===== config.mk =====
export PLATFORM = ihp-sg13g2
export DESIGN_NAME = rr_arbiter
export DESIGN_NICKNAME = d
export VERILOG_FILES = /design/src/rtl/arb_pkg.sv /design/src/rtl/rr_pick.sv /design/src/rtl/rr_arbiter.sv
export SDC_FILE = /design/constraint.sdc
export NUM_CORES = 1
export LEC_CHECK = 0
export BUFFER_PORTS_ARGS = -buffer_cell sg13g2_buf_4
export CORE_AREA = 20 20 83 86
export DETAILED_ROUTE_END_ITERATION = 12
export DIE_AREA = 0 0 103 106
export PLACE_DENSITY = 0.62
export SLEW_MARGIN = 20
export SYNTH_ARGS = -nofsm -noshare
export SYNTH_HDL_FRONTEND = slang
export SYNTH_SLANG_ARGS = --single-unit

===== constraint.sdc =====
create_clock -name clk_i -period 2.2 [get_ports clk_i]
set_clock_uncertainty 0.2 [all_clocks]
set_input_delay 0.33 -clock clk_i [delete_from_list [all_inputs] [get_ports clk_i]]
set_output_delay 0.33 -clock clk_i [all_outputs]
set_load 0.02 [all_outputs]

===== src/rtl/arb_pkg.sv =====
// Shared definitions for the round-robin arbiter: FSM state encoding and a
// width helper for index and hold-counter signals.
package arb_pkg;

  typedef enum logic {
    ST_IDLE  = 1'b0,
    ST_GRANT = 1'b1
  } state_e;

  // Bits needed to encode values 0..value-1, never less than one bit.
  function automatic int clog2(input int value);
    int width;
    width = 1;
    while ((1 << width) < value) width++;
    return width;
  endfunction

endpackage


===== src/rtl/rr_pick.sv =====
// Combinational rotating-priority picker: scans the vector starting at the
// given index, wrapping modulo N, and reports the first set bit found.
module rr_pick
  import arb_pkg::*;
#(
  parameter int N = 4
) (
  input  logic [N-1:0]          vec_i,
  input  logic [clog2(N)-1:0]   start_i,
  output logic [N-1:0]          onehot_o,
  output logic [clog2(N)-1:0]   idx_o,
  output logic                  found_o
);

  localparam int IW = clog2(N);

  logic [IW-1:0] scanIdx;

  // Walk the N positions in priority order and latch onto the first request.
  always_comb begin
    onehot_o = '0;
    idx_o    = '0;
    found_o  = 1'b0;
    scanIdx  = '0;
    for (int k = 0; k < N; k++) begin
      scanIdx = IW'((int'(start_i) + k) % N);
      if (!found_o && vec_i[scanIdx]) begin
        found_o           = 1'b1;
        onehot_o[scanIdx] = 1'b1;
        idx_o             = scanIdx;
      end
    end
  end

endmodule


===== src/rtl/rr_arbiter.sv =====
// Round-robin arbiter with bounded hold time. One requester owns the resource
// at a time; a contended owner is preempted after MAX_HOLD cycles, and the
// rotate pointer moves past each owner that releases or is preempted.
module rr_arbiter
  import arb_pkg::*;
#(
  parameter int N        = 4,
  parameter int MAX_HOLD = 4
) (
  input  logic                  clk_i,
  input  logic                  rst_ni,
  input  logic [N-1:0]          req_i,
  output logic [N-1:0]          gnt_o,
  output logic [clog2(N)-1:0]   gntId_o,
  output logic                  busy_o,
  output logic                  preempt_o
);

  localparam int IW = clog2(N);
  localparam int HW = clog2(MAX_HOLD);

  state_e        state_q, state_d;
  logic [N-1:0]  gnt_q, gnt_d;
  logic [IW-1:0] gntId_q, gntId_d;
  logic [IW-1:0] ptr_q, ptr_d;
  logic [HW-1:0] hcnt_q, hcnt_d;
  logic          busy_q, busy_d;
  logic          preempt_q, preempt_d;

  logic [N-1:0]  pickVec, pickOnehot;
  logic [IW-1:0] pickStart, pickIdx, nextIdx;
  logic          pickFound;
  logic          ownerReq, othersReq, holdFull, doRelease, doPreempt;

  assign nextIdx   = (gntId_q == IW'(N - 1)) ? '0 : gntId_q + 1'b1;
  assign ownerReq  = |(req_i & gnt_q);
  assign othersReq = |(req_i & ~gnt_q);
  assign holdFull  = (hcnt_q == HW'(MAX_HOLD - 1));
  assign doRelease = (state_q == ST_GRANT) && !ownerReq;
  assign doPreempt = (state_q == ST_GRANT) && ownerReq && holdFull && othersReq;

  // When idle the whole request vector competes from the pointer; when owned,
  // the owner is masked out and the search starts just past it. On release the
  // owner bit is already low, so the same mask serves both handover cases.
  assign pickVec   = (state_q == ST_IDLE) ? req_i : (req_i & ~gnt_q);
  assign pickStart = (state_q == ST_IDLE) ? ptr_q : nextIdx;

  rr_pick #(
    .N(N)
  ) u_pick (
    .vec_i   (pickVec),
    .start_i (pickStart),
    .onehot_o(pickOnehot),
    .idx_o   (pickIdx),
    .found_o (pickFound)
  );

  // State, pointer, hold counter and output registers with synchronous reset.
  always_ff @(posedge clk_i) begin
    if (!rst_ni) begin
      state_q   <= ST_IDLE;
      ptr_q     <= '0;
      hcnt_q    <= '0;
      gnt_q     <= '0;
      gntId_q   <= '0;
      busy_q    <= 1'b0;
      preempt_q <= 1'b0;
    end else begin
      state_q   <= state_d;
      ptr_q     <= ptr_d;
      hcnt_q    <= hcnt_d;
      gnt_q     <= gnt_d;
      gntId_q   <= gntId_d;
      busy_q    <= busy_d;
      preempt_q <= preempt_d;
    end
  end

  // Next state, rotate pointer and hold counter; release takes precedence over
  // preemption, and an uncontended owner just saturates the counter.
  always_comb begin
    state_d = state_q;
    ptr_d   = ptr_q;
    hcnt_d  = hcnt_q;
    case (state_q)
      ST_IDLE: begin
        if (pickFound) begin
          state_d = ST_GRANT;
          hcnt_d  = '0;
        end
      end
      ST_GRANT: begin
        if (doRelease) begin
          ptr_d   = nextIdx;
          hcnt_d  = '0;
          state_d = pickFound ? ST_GRANT : ST_IDLE;
        end else if (doPreempt) begin
          ptr_d  = nextIdx;
          hcnt_d = '0;
        end else if (!holdFull) begin
          hcnt_d = hcnt_q + 1'b1;
        end
      end
      default: state_d = ST_IDLE;
    endcase
  end

  // Next grant, owner index and preempt pulse; the index holds when idle.
  always_comb begin
    gnt_d     = gnt_q;
    gntId_d   = gntId_q;
    preempt_d = 1'b0;
    case (state_q)
      ST_IDLE: begin
        if (pickFound) begin
          gnt_d   = pickOnehot;
          gntId_d = pickIdx;
        end else begin
          gnt_d = '0;
        end
      end
      ST_GRANT: begin
        if (doRelease) begin
          if (pickFound) begin
            gnt_d   = pickOnehot;
            gntId_d = pickIdx;
          end else begin
            gnt_d = '0;
          end
        end else if (doPreempt) begin
          gnt_d     = pickOnehot;
          gntId_d   = pickIdx;
          preempt_d = 1'b1;
        end
      end
      default: gnt_d = '0;
    endcase
    busy_d = |gnt_d;
  end

  assign gnt_o     = gnt_q;
  assign gntId_o   = gntId_q;
  assign busy_o    = busy_q;
  assign preempt_o = preempt_q;

endmodule


[Word level (Yosys, flattened, before mapping)]
Cells that the tools add are included.
Word-level totals
  flip-flop bits (word level): 13
  bits in latches: 0
  bits in writable memories: 0
  bits in read-only memories: 0
  input port bits: 6
  output and inout port bits: 8
  logic and storage cells: 105
  memories: 0
Operators by class
  add/sub/neg operators: 5
  multipliers: 0
  divide/modulo/power cells: 0
  order comparisons: 8
  equal/unequal tests: 5
  shifts and indexed selects: 0
  multiplexer cells: 50
  bitwise gates (word level): 8
  reductions and logical operators: 22
Operator list (count)
  $mux 4: 8
  $mux 2: 15
  $mux 1: 15
  $lt 2x3->1 const B: 4
  $or 4x4->4: 3
  $reduce_or 4->1: 3
  $logic_and 1x1->1: 11
  $and 4x4->4: 2
  $bmux 1 s2: 4
  $demux 1 s2: 4
  $ge 2x1->1 const B: 4
  $pmux 2 s2: 2
  $pmux 4 s2: 1
  $add 2x1->2 const B: 3
  $add 2x2->2 const B: 2
  $eq 2x2->1 const B: 2
  $logic_not 1->1: 4
  $ne 4x2->1 const B: 1
  $not 4->4: 1
  $reduce_and 2->1: 2
  $ne 3x1->1 const B: 1
  $reduce_or 3->1: 1
  $ne 2x2->1 const B: 1
  $not 1->1: 2
  2 further kinds: 2

[Logic depth before layout (Yosys ltp)]
Gate-level depths: netlist (run 1).
  depth in word-level cells: 19
  mapped depth: 7
  mapped depth without buffers: 6

[Hierarchy]
From an unflattened synthesis (run 1), not the netlist that was laid out.
Unflattened totals
  cell total of the unflattened synthesis: 116
  area, all modules: 1602.0 um2
Modules (own cells, without submodules)
  rr_arbiter: instances 1, cells each 85, area an instance 1299.0 um2, sequential area each 636.9 um2
  rr_pick: instances 1, cells each 31, area an instance 303.0 um2, sequential area each 0.0 um2

[Least setup slack after synthesis (run 1)]
OpenSTA, ideal clock, no wires.
  path type: input-to-reg
  start: in req_i[0]
  end: reg ptr_q[1]
  arrival: 962 ps
  required time: 1877 ps
  setup slack: 915 ps
  stages on the path: 6
  buffers on the path: 0
  path through: nand2b_1 -> nand4_1 -> and2_1 -> o21ai_1 -> nand2b_1 -> a21oi_1
On the way
  cells in the longest elaborated chain, start to end: 7
  elaborated cells between the ends (all ways): 12
  classes of those cells: mux: 1; bitwise: 2; reduce/logical: 9
Ends and longest elaborated chain
  from (decl): line rr_arbiter.sv:12  | input logic [N-1:0] req_i,
  $and 4x4->4: line rr_arbiter.sv:36  | assign ownerReq = |(req_i & gnt_q);
  $reduce_or 4->1: line rr_arbiter.sv:36
  $logic_and 1x1->1 (3 in a row): line rr_arbiter.sv:40  | assign doPreempt = (state_q == ST_GRANT) && ownerReq && holdFull && othersReq;
  $reduce_bool 2->1 (no line)
  $reduce_and 2->1 (no line)
  to (signal assigned): line rr_arbiter.sv:70  | ptr_q <= ptr_d;
  to (decl): line rr_arbiter.sv:25  | logic [IW-1:0] ptr_q, ptr_d;
Several ways; a longest one is shown, not always the timed one.
A chain may end at the register's enable or synchronous reset.

[Final worst setup path (run 1)]
  start: reg state_q
  end: reg gnt_q[3] (netlist: gnt_o[3])
On the way
  cells in the longest elaborated chain, start to end: 16
  elaborated cells between the ends (all ways): 59
  classes of those cells: add/sub: 3; order compare: 8; mux: 30; bitwise: 4; reduce/logical: 14
Ends and longest elaborated chain
  from (decl): line rr_arbiter.sv:22  | state_e state_q, state_d;
  from (signal assigned): line rr_arbiter.sv:69  | state_q <= state_d;
  parallel branches: the longest is 15 deep, another holds $lt 2x3->1
  $pmux 4 s2 (*): line rr_arbiter.sv:113  | case (state_q)
  to (signal assigned): line rr_arbiter.sv:72  | gnt_q <= gnt_d;
  to (decl): line rr_arbiter.sv:23  | logic [N-1:0] gnt_q, gnt_d;
Every way passes the cells marked *. The select of a mux whose other input is x is not followed.

==> out/results.ini, run 1 <==
[global_route]
globalRouteOverflowTotal=0
grt_pass1_vias=796
grtUsageTotal_pct=3.901
grt_pass1_wl_um=4723
antenna_found_initial=0
grt_max_degree=9

[synth]
synth_most_common_cell=nand2_1
yosys.area.top_type_share_pct=39.66
syn_inst=109
ys_top_cells_by_area=dfrbpq_1 (40%), nand2_1 (8.3%), o21ai_1 (8.0%), a21oi_1 (7.3%), and2_1 (6.1%)
post-synth-top-area-cell=dfrbpq_1
synth_cell_types=23
synth_common_cells=nand2_1 (17), o21ai_1 (13), a21oi_1 (12), dfrbpq_1 (12), and2_1 (10)
ys_seq_area_share_pct=39.66
synth_ff_type=dfrbpq_1
ys_warn_count=1
syn_area_per_cell_um2=13.60
ys_ff_latch=12
syn_area_mm2=0.001482

[setup_path]
critPathRequiredTime_ns=2.05
r2r-start=state_q$_SDFF_PN0_
cp-start-kind=flop
r2r_cells=6
arrival_ns=1.36
rrSetupSlack_ns=0.69
cp-end-kind=flop
crit_fanout=7
critPathKind=reg -> reg
worst_r2r_endpoint=gnt_o[3]$_SDFF_PN0_

[cells_and_area]
nNetsFinal=144
syn_to_final_growth_pct=18.85
drive_gt1_share_pct=13.24
postLayoutCellArea_mm2=0.001762
antenna_cells=0
fillCellCount=242

[die]
initial_core_util_pct=39.28
die-area_mm2=0.01092
die-width_um=103
die_h_um=106
nWellTaps=0
rows=16
ios=14
fp.coreArea_mm2=0.003774

[clock_network]
clk_pin_slew_ns=0.07
cts-resized-gates=0
clockBufferDepth=2
holdBufCountCts=0
clk_latency_ns=0.16
cts_tree=done
htree_levels=1
clock-sinks=12
cts_setup_buffers=0
cts_made_buffers=3
root_buffer=buf_2

[sta]
worstMarginPinSlew_ns=0.3458
drv_fanout=0
fin_ws_ns=0.6919
setup_violations=0
fmax_mhz=663.1
hold_viol=0
rsz0062_at_grt=no
slew_headroom_pct=86.21
fin_tns_setup_ns=0
drv_slew=0
period_minus_slack_ns=1.508
timing.final.crit_share_pct=68.55

[route]
drt-metal2-wl_um=1553
drc_errors=0
wl_metal3_um=1217
viasPerCell=6.015
wl_um=2840
vias=818
wl_metal4_um=49
final_antenna_net_count=0
wl_per_cell_um=20.88
drt_first_pass_iters=4
drt_iter0_drc=77

[placement]
io_buffer_count=13
placed_cell_area_mm2=0.001735
gp_congestion=0.4682
dp_hpwl_um=2263
post-place-ws_ns=0.7364

[hold_path]
worstHoldEndpoint=gnt_o[1]$_SDFF_PN0_
min_path_cells=2
min_from=rst_ni
hold_class=in -> reg

[flow_run]
cap_violations=0

[power]
ir_drop_uv=1782
p_leak_nw=131.7
power_density_mw_per_mm2=302.3
power.total_mw=0.5326

[status]
status=complete, no violations

[area by class of cell]
type	instances	area, um^2	area share (%)
Timing Repair Buffer	15	203.2	11.53
Sequential cell	12	587.9	33.37
Inverter	4	23.59	1.339
Multi-Input combinational cell	90	832.8	47.27
Tie cell	12	87.09	4.943
Clock buffer	3	27.22	1.545
[cells by family after synthesis]
kind of cell    synth area share, %
xor+xnor                     0.9793
buf+inv                       3.672
compound gates                25.08
other cells                  0.4897
flops                         39.66
simple gates                  28.89
mux                           1.224
[where the power goes]
| part | switching [mW] | internal [mW] |
|---|---|---|
| Combinational | 0.0719 | 0.0566 |
| Clock | 0.0438 | 0.0274 |
| Sequential | 0.0156 | 0.317 |
[through the flow]
step	hold slack (ns)	util [%]	cells
2_1_floorplan	0.07339	-	120
3_3_place_gp	0.09428	45.96	133
3_5_place_dp	0.1010	45.96	133
4_1_cts	0.09624	46.68	136
5_1_grt	0.08798	46.68	136
6_report	0.1062	46.68	136
[worst max-delay path, stage by stage (launching register included)]
cell and delay (ns):
dfrbpq_1 0.28, inv_2 0.09, o21ai_1 0.30, o21ai_1 0.13
a21oi_1 0.13, nand4_1 0.19, nand2_1 0.06
[registers in the layout (all words and copies together) (netlist names)]
register   flops
state_q        1
preempt_o      1
gntId_o        2
hcnt_q         2
ptr_q          2
gnt_o          4
[per-layer routing]
metal / share of wire [%] / vias up / global-route usage, %
Metal1: - / 429 / -
Metal4: 1.7 / 4 / 0
Metal2: 55 / 360 / 10.76
Metal3: 43 / 25 / 5.629
Metal5: 0.70 / - / 0
[worst max-delay path by stage]
stage / from / to / depth (start not counted)
after floorplan: req_i[0] / ptr_q[1]$_SDFFE_PN0P_ / 6
after global placement: state_q$_SDFF_PN0_ / gntId_o[1]$_SDFFE_PN0P_ / 6
after detailed placement: state_q$_SDFF_PN0_ / gntId_o[1]$_SDFFE_PN0P_ / 6
after CTS: state_q$_SDFF_PN0_ / gntId_o[1]$_SDFFE_PN0P_ / 6
after global routing: state_q$_SDFF_PN0_ / gntId_o[1]$_SDFFE_PN0P_ / 6
final: state_q$_SDFF_PN0_ / gnt_o[3]$_SDFF_PN0_ / 6
[cells in the final DEF (no fill, tap or decap)]
master	count
inv_2	1
and3_1	1
a21oi_2	1
or2_1	1
nor2b_1	2
nand3_1	3
nor2_1	7
tiehi	12
o21ai_1	13
dfrbpq_1	12
a22oi_1	5
and2_1	10
xor2_1	1
a21o_1	6
a21oi_1	12
nand4_1	3
buf_1	2
buf_4	13
nand2_1	17
buf_2	3
nor3_1	2
mux2_1	1
inv_1	3
nand2b_1	5
No activity file was read; power rests on OpenSTA's default activity.
==> run 2, diff against run 1 <==
--- a/config.mk
+++ b/config.mk
@@ -5,11 +5,12 @@
 export SDC_FILE = /design/constraint.sdc
 export NUM_CORES = 1
 export LEC_CHECK = 0
+export ABC_AREA = 1
 export BUFFER_PORTS_ARGS = -buffer_cell sg13g2_buf_4
-export CORE_AREA = 20 20 83 86
+export CORE_AREA = 20 20 86 89
 export DETAILED_ROUTE_END_ITERATION = 12
-export DIE_AREA = 0 0 103 106
-export PLACE_DENSITY = 0.62
+export DIE_AREA = 0 0 106 109
+export PLACE_DENSITY = 0.71
 export SLEW_MARGIN = 20
 export SYNTH_ARGS = -nofsm -noshare
 export SYNTH_HDL_FRONTEND = slang
==> constraint.sdc (replaced) <==
create_clock -name clk_i -period 1.35 [get_ports clk_i]
set_clock_uncertainty 0.2 [all_clocks]
set_input_delay 0.2025 -clock clk_i [delete_from_list [all_inputs] [get_ports clk_i]]
set_output_delay 0.2025 -clock clk_i [all_outputs]
set_load 0.02 [all_outputs]
==> out/results.ini, run 2 <==
[status]
status=complete, but fails checks
violations=negative setup slack

[synth]
ys_seq_area_share_pct=30.95
post-synth-top-area-cell=dfrbpq_1
synth_cell_types=25
syn_area_mm2=0.001900
ys_warn_count=1
synth_ff_type=dfrbpq_1
ys_ff_latch=12
syn_area_per_cell_um2=11.38
synth_common_cells=nand2_1 (47), inv_1 (23), a21oi_1 (15)
yosys.area.top_type_share_pct=30.95
ys_top_cells_by_area=dfrbpq_1 (31%), nand2_1 (18%), a21oi_1 (7.2%), inv_1 (6.6%), o21ai_1 (6.2%)
synth_most_common_cell=nand2_1
syn_inst=167

[hold_path]
min_path_cells=3
hold_class=in -> reg

[route]
viasPerCell=5.527
wl_metal4_um=538
wl_per_cell_um=19.53
drt-metal2-wl_um=2755
drc_errors=0
drt_iter0_drc=146
wl_um=5371
vias=1520
final_antenna_net_count=0
wl_metal3_um=2059
drt_first_pass_iters=4

[die]
nWellTaps=0
die-width_um=106
die-area_mm2=0.01155
die_h_um=109
fp.coreArea_mm2=0.004226
rows=17
initial_core_util_pct=44.95
ios=14

[clock_network]
clockBufferDepth=2
clk_pin_slew_ns=0.07
clk_latency_ns=0.17
clock-sinks=12
htree_levels=1
root_buffer=buf_2
cts_tree=done
cts_made_buffers=3

[sta]
fin_tns_setup_ns=-3.778
rsz0062_at_grt=yes
worstMarginPinSlew_ns=0.2494
fin_ws_ns=-0.4551
drv_fanout=0
slew_headroom_pct=90.05
period_minus_slack_ns=1.805
hold_viol=0
setup_violations=11
fmax_mhz=554.0
timing.final.crit_share_pct=133.7
drv_slew=0

[global_route]
grt_max_degree=9
grt_pass1_vias=1392
grtUsageTotal_pct=6.441
globalRouteOverflowTotal=0
grt_pass1_wl_um=8452
antenna_found_initial=0

[cells_and_area]
antenna_cells=0
syn_to_final_growth_pct=56.54
layout_common_cells=buf_1 (70), nand2_1 (32), nand2_2 (23)
drive_gt1_share_pct=28.00
largest_reg_flops=4
final_common_cell=buf_1
nNetsFinal=283

[setup_path]
r2r_cells=12
cp.depth=12
critPathKind=reg -> reg
cp-start-kind=flop
critPathBufInv=4
arrival_ns=1.65
crit_fanout=6
cp_slowest_cell=dfrbpq_2
cp-end-kind=flop
max_stage_delay_ns=0.28
cp_top_family=compound AO/OA/AOI/OAI gates
worstPathCellList=nand2_2, inv_2, nor2_2, buf_1, o21ai_1, inv_1, o21ai_1, nand2_1, buf_2, nor3_2, nor3_2, a21oi_1
critPathRequiredTime_ns=1.20

[power]
p_leak_nw=101.6
ir_drop_uv=21750
power_density_mw_per_mm2=1037

[placement]
post-place-ws_ns=-0.4129
dp_hpwl_um=3711
gp_congestion=0.4707
io_buffer_count=13

[flow_run]
cap_violations=0

## run 2: power breakdown
part           total, mW  internal (mW)  switching, mW
logic               2.26          0.990           1.27
registers          0.704          0.628         0.0759
clock network      0.118         0.0446         0.0729
total               3.08           1.66           1.42
## run 2: final timing paths
| kind | from | to | slack [ns] |
|---|---|---|---|
| max | state_q$_SDFF_PN0_ | gnt_o[0]$_SDFF_PN0_ | -0.46 |
| min | rst_ni | ptr_q[1]$_SDFFE_PN0P_ | 0.01 |
| max reg2reg | state_q$_SDFF_PN0_ | gnt_o[0]$_SDFF_PN0_ | -0.46 |
| min reg2reg | hcnt_q[1]$_SDFFE_PN0P_ | hcnt_q[1]$_SDFFE_PN0P_ | 0.15 |
## run 2: final cells by class
class	count	area, um^2
Inverter	26	161.5
Timing Repair Buffer	96	880.0
Fill cell	199	1252
Clock buffer	3	27.22
Multi-Input combinational cell	126	1223
Sequential cell	12	595.1
Tie cell	12	87.09
## run 2: repair_timing
item                       4_1_cts  5_1_grt
setup endpoints to repair       11       11
hold endpoints to repair         0        1
setup buffers                   23        6
pin swaps                       17       14
cloned                           0        0
resized for setup               31       12
hold buffers                     0        1
## run 2: routing by layer
layer	vias to the layer above	GRT usage, %	part of all wire (%)
Metal5	-	0	0.34
Metal3	97	9.402	38
Metal1	750	-	-
Metal2	671	17.20	51
Metal4	2	0	10
## run 2: kinds of logic (layout without fill, tap and decap cells)
kind of cell / count (synthesis) / count (layout) / share of synthesized area [%]
AO/OA/AOI/OAI: 31 / 31 / 15.28
XOR/XNOR: 2 / 2 / 1.528
buffers and inverters: 28 / 125 / 11.46
flip-flops: 12 / 12 / 30.95
other: 1 / 12 / 0.3821
AND/OR/NAND/NOR: 93 / 93 / 40.40
## run 2: per-stage QoR
stage | cells | hold slack [ns] | utilization, % | total power [mW] | instance area [um^2]
CTS | 269 | 0.001619 | 68.05 | 2.853 | 2876
global route | 275 | 0.008683 | 70.37 | 3.317 | 2974
floorplan | 178 | 0.08903 | - | 1.681 | 1987
global placement | 243 | 0.1211 | 59.81 | 2.243 | 2527
finish | 275 | 0.01245 | 70.37 | 3.083 | 2974
detailed placement | 243 | 0.1308 | 59.81 | 2.308 | 2527
## run 2: worst reg2reg max path, stage by stage (launching register included)
cell and delay (ns):
dfrbpq_2 0.28, nand2_2 0.09, inv_2 0.04, nor2_2 0.06, buf_1 0.08, o21ai_1 0.21
inv_1 0.10, o21ai_1 0.14, nand2_1 0.11, buf_2 0.11, nor3_2 0.10, nor3_2 0.06
a21oi_1 0.09
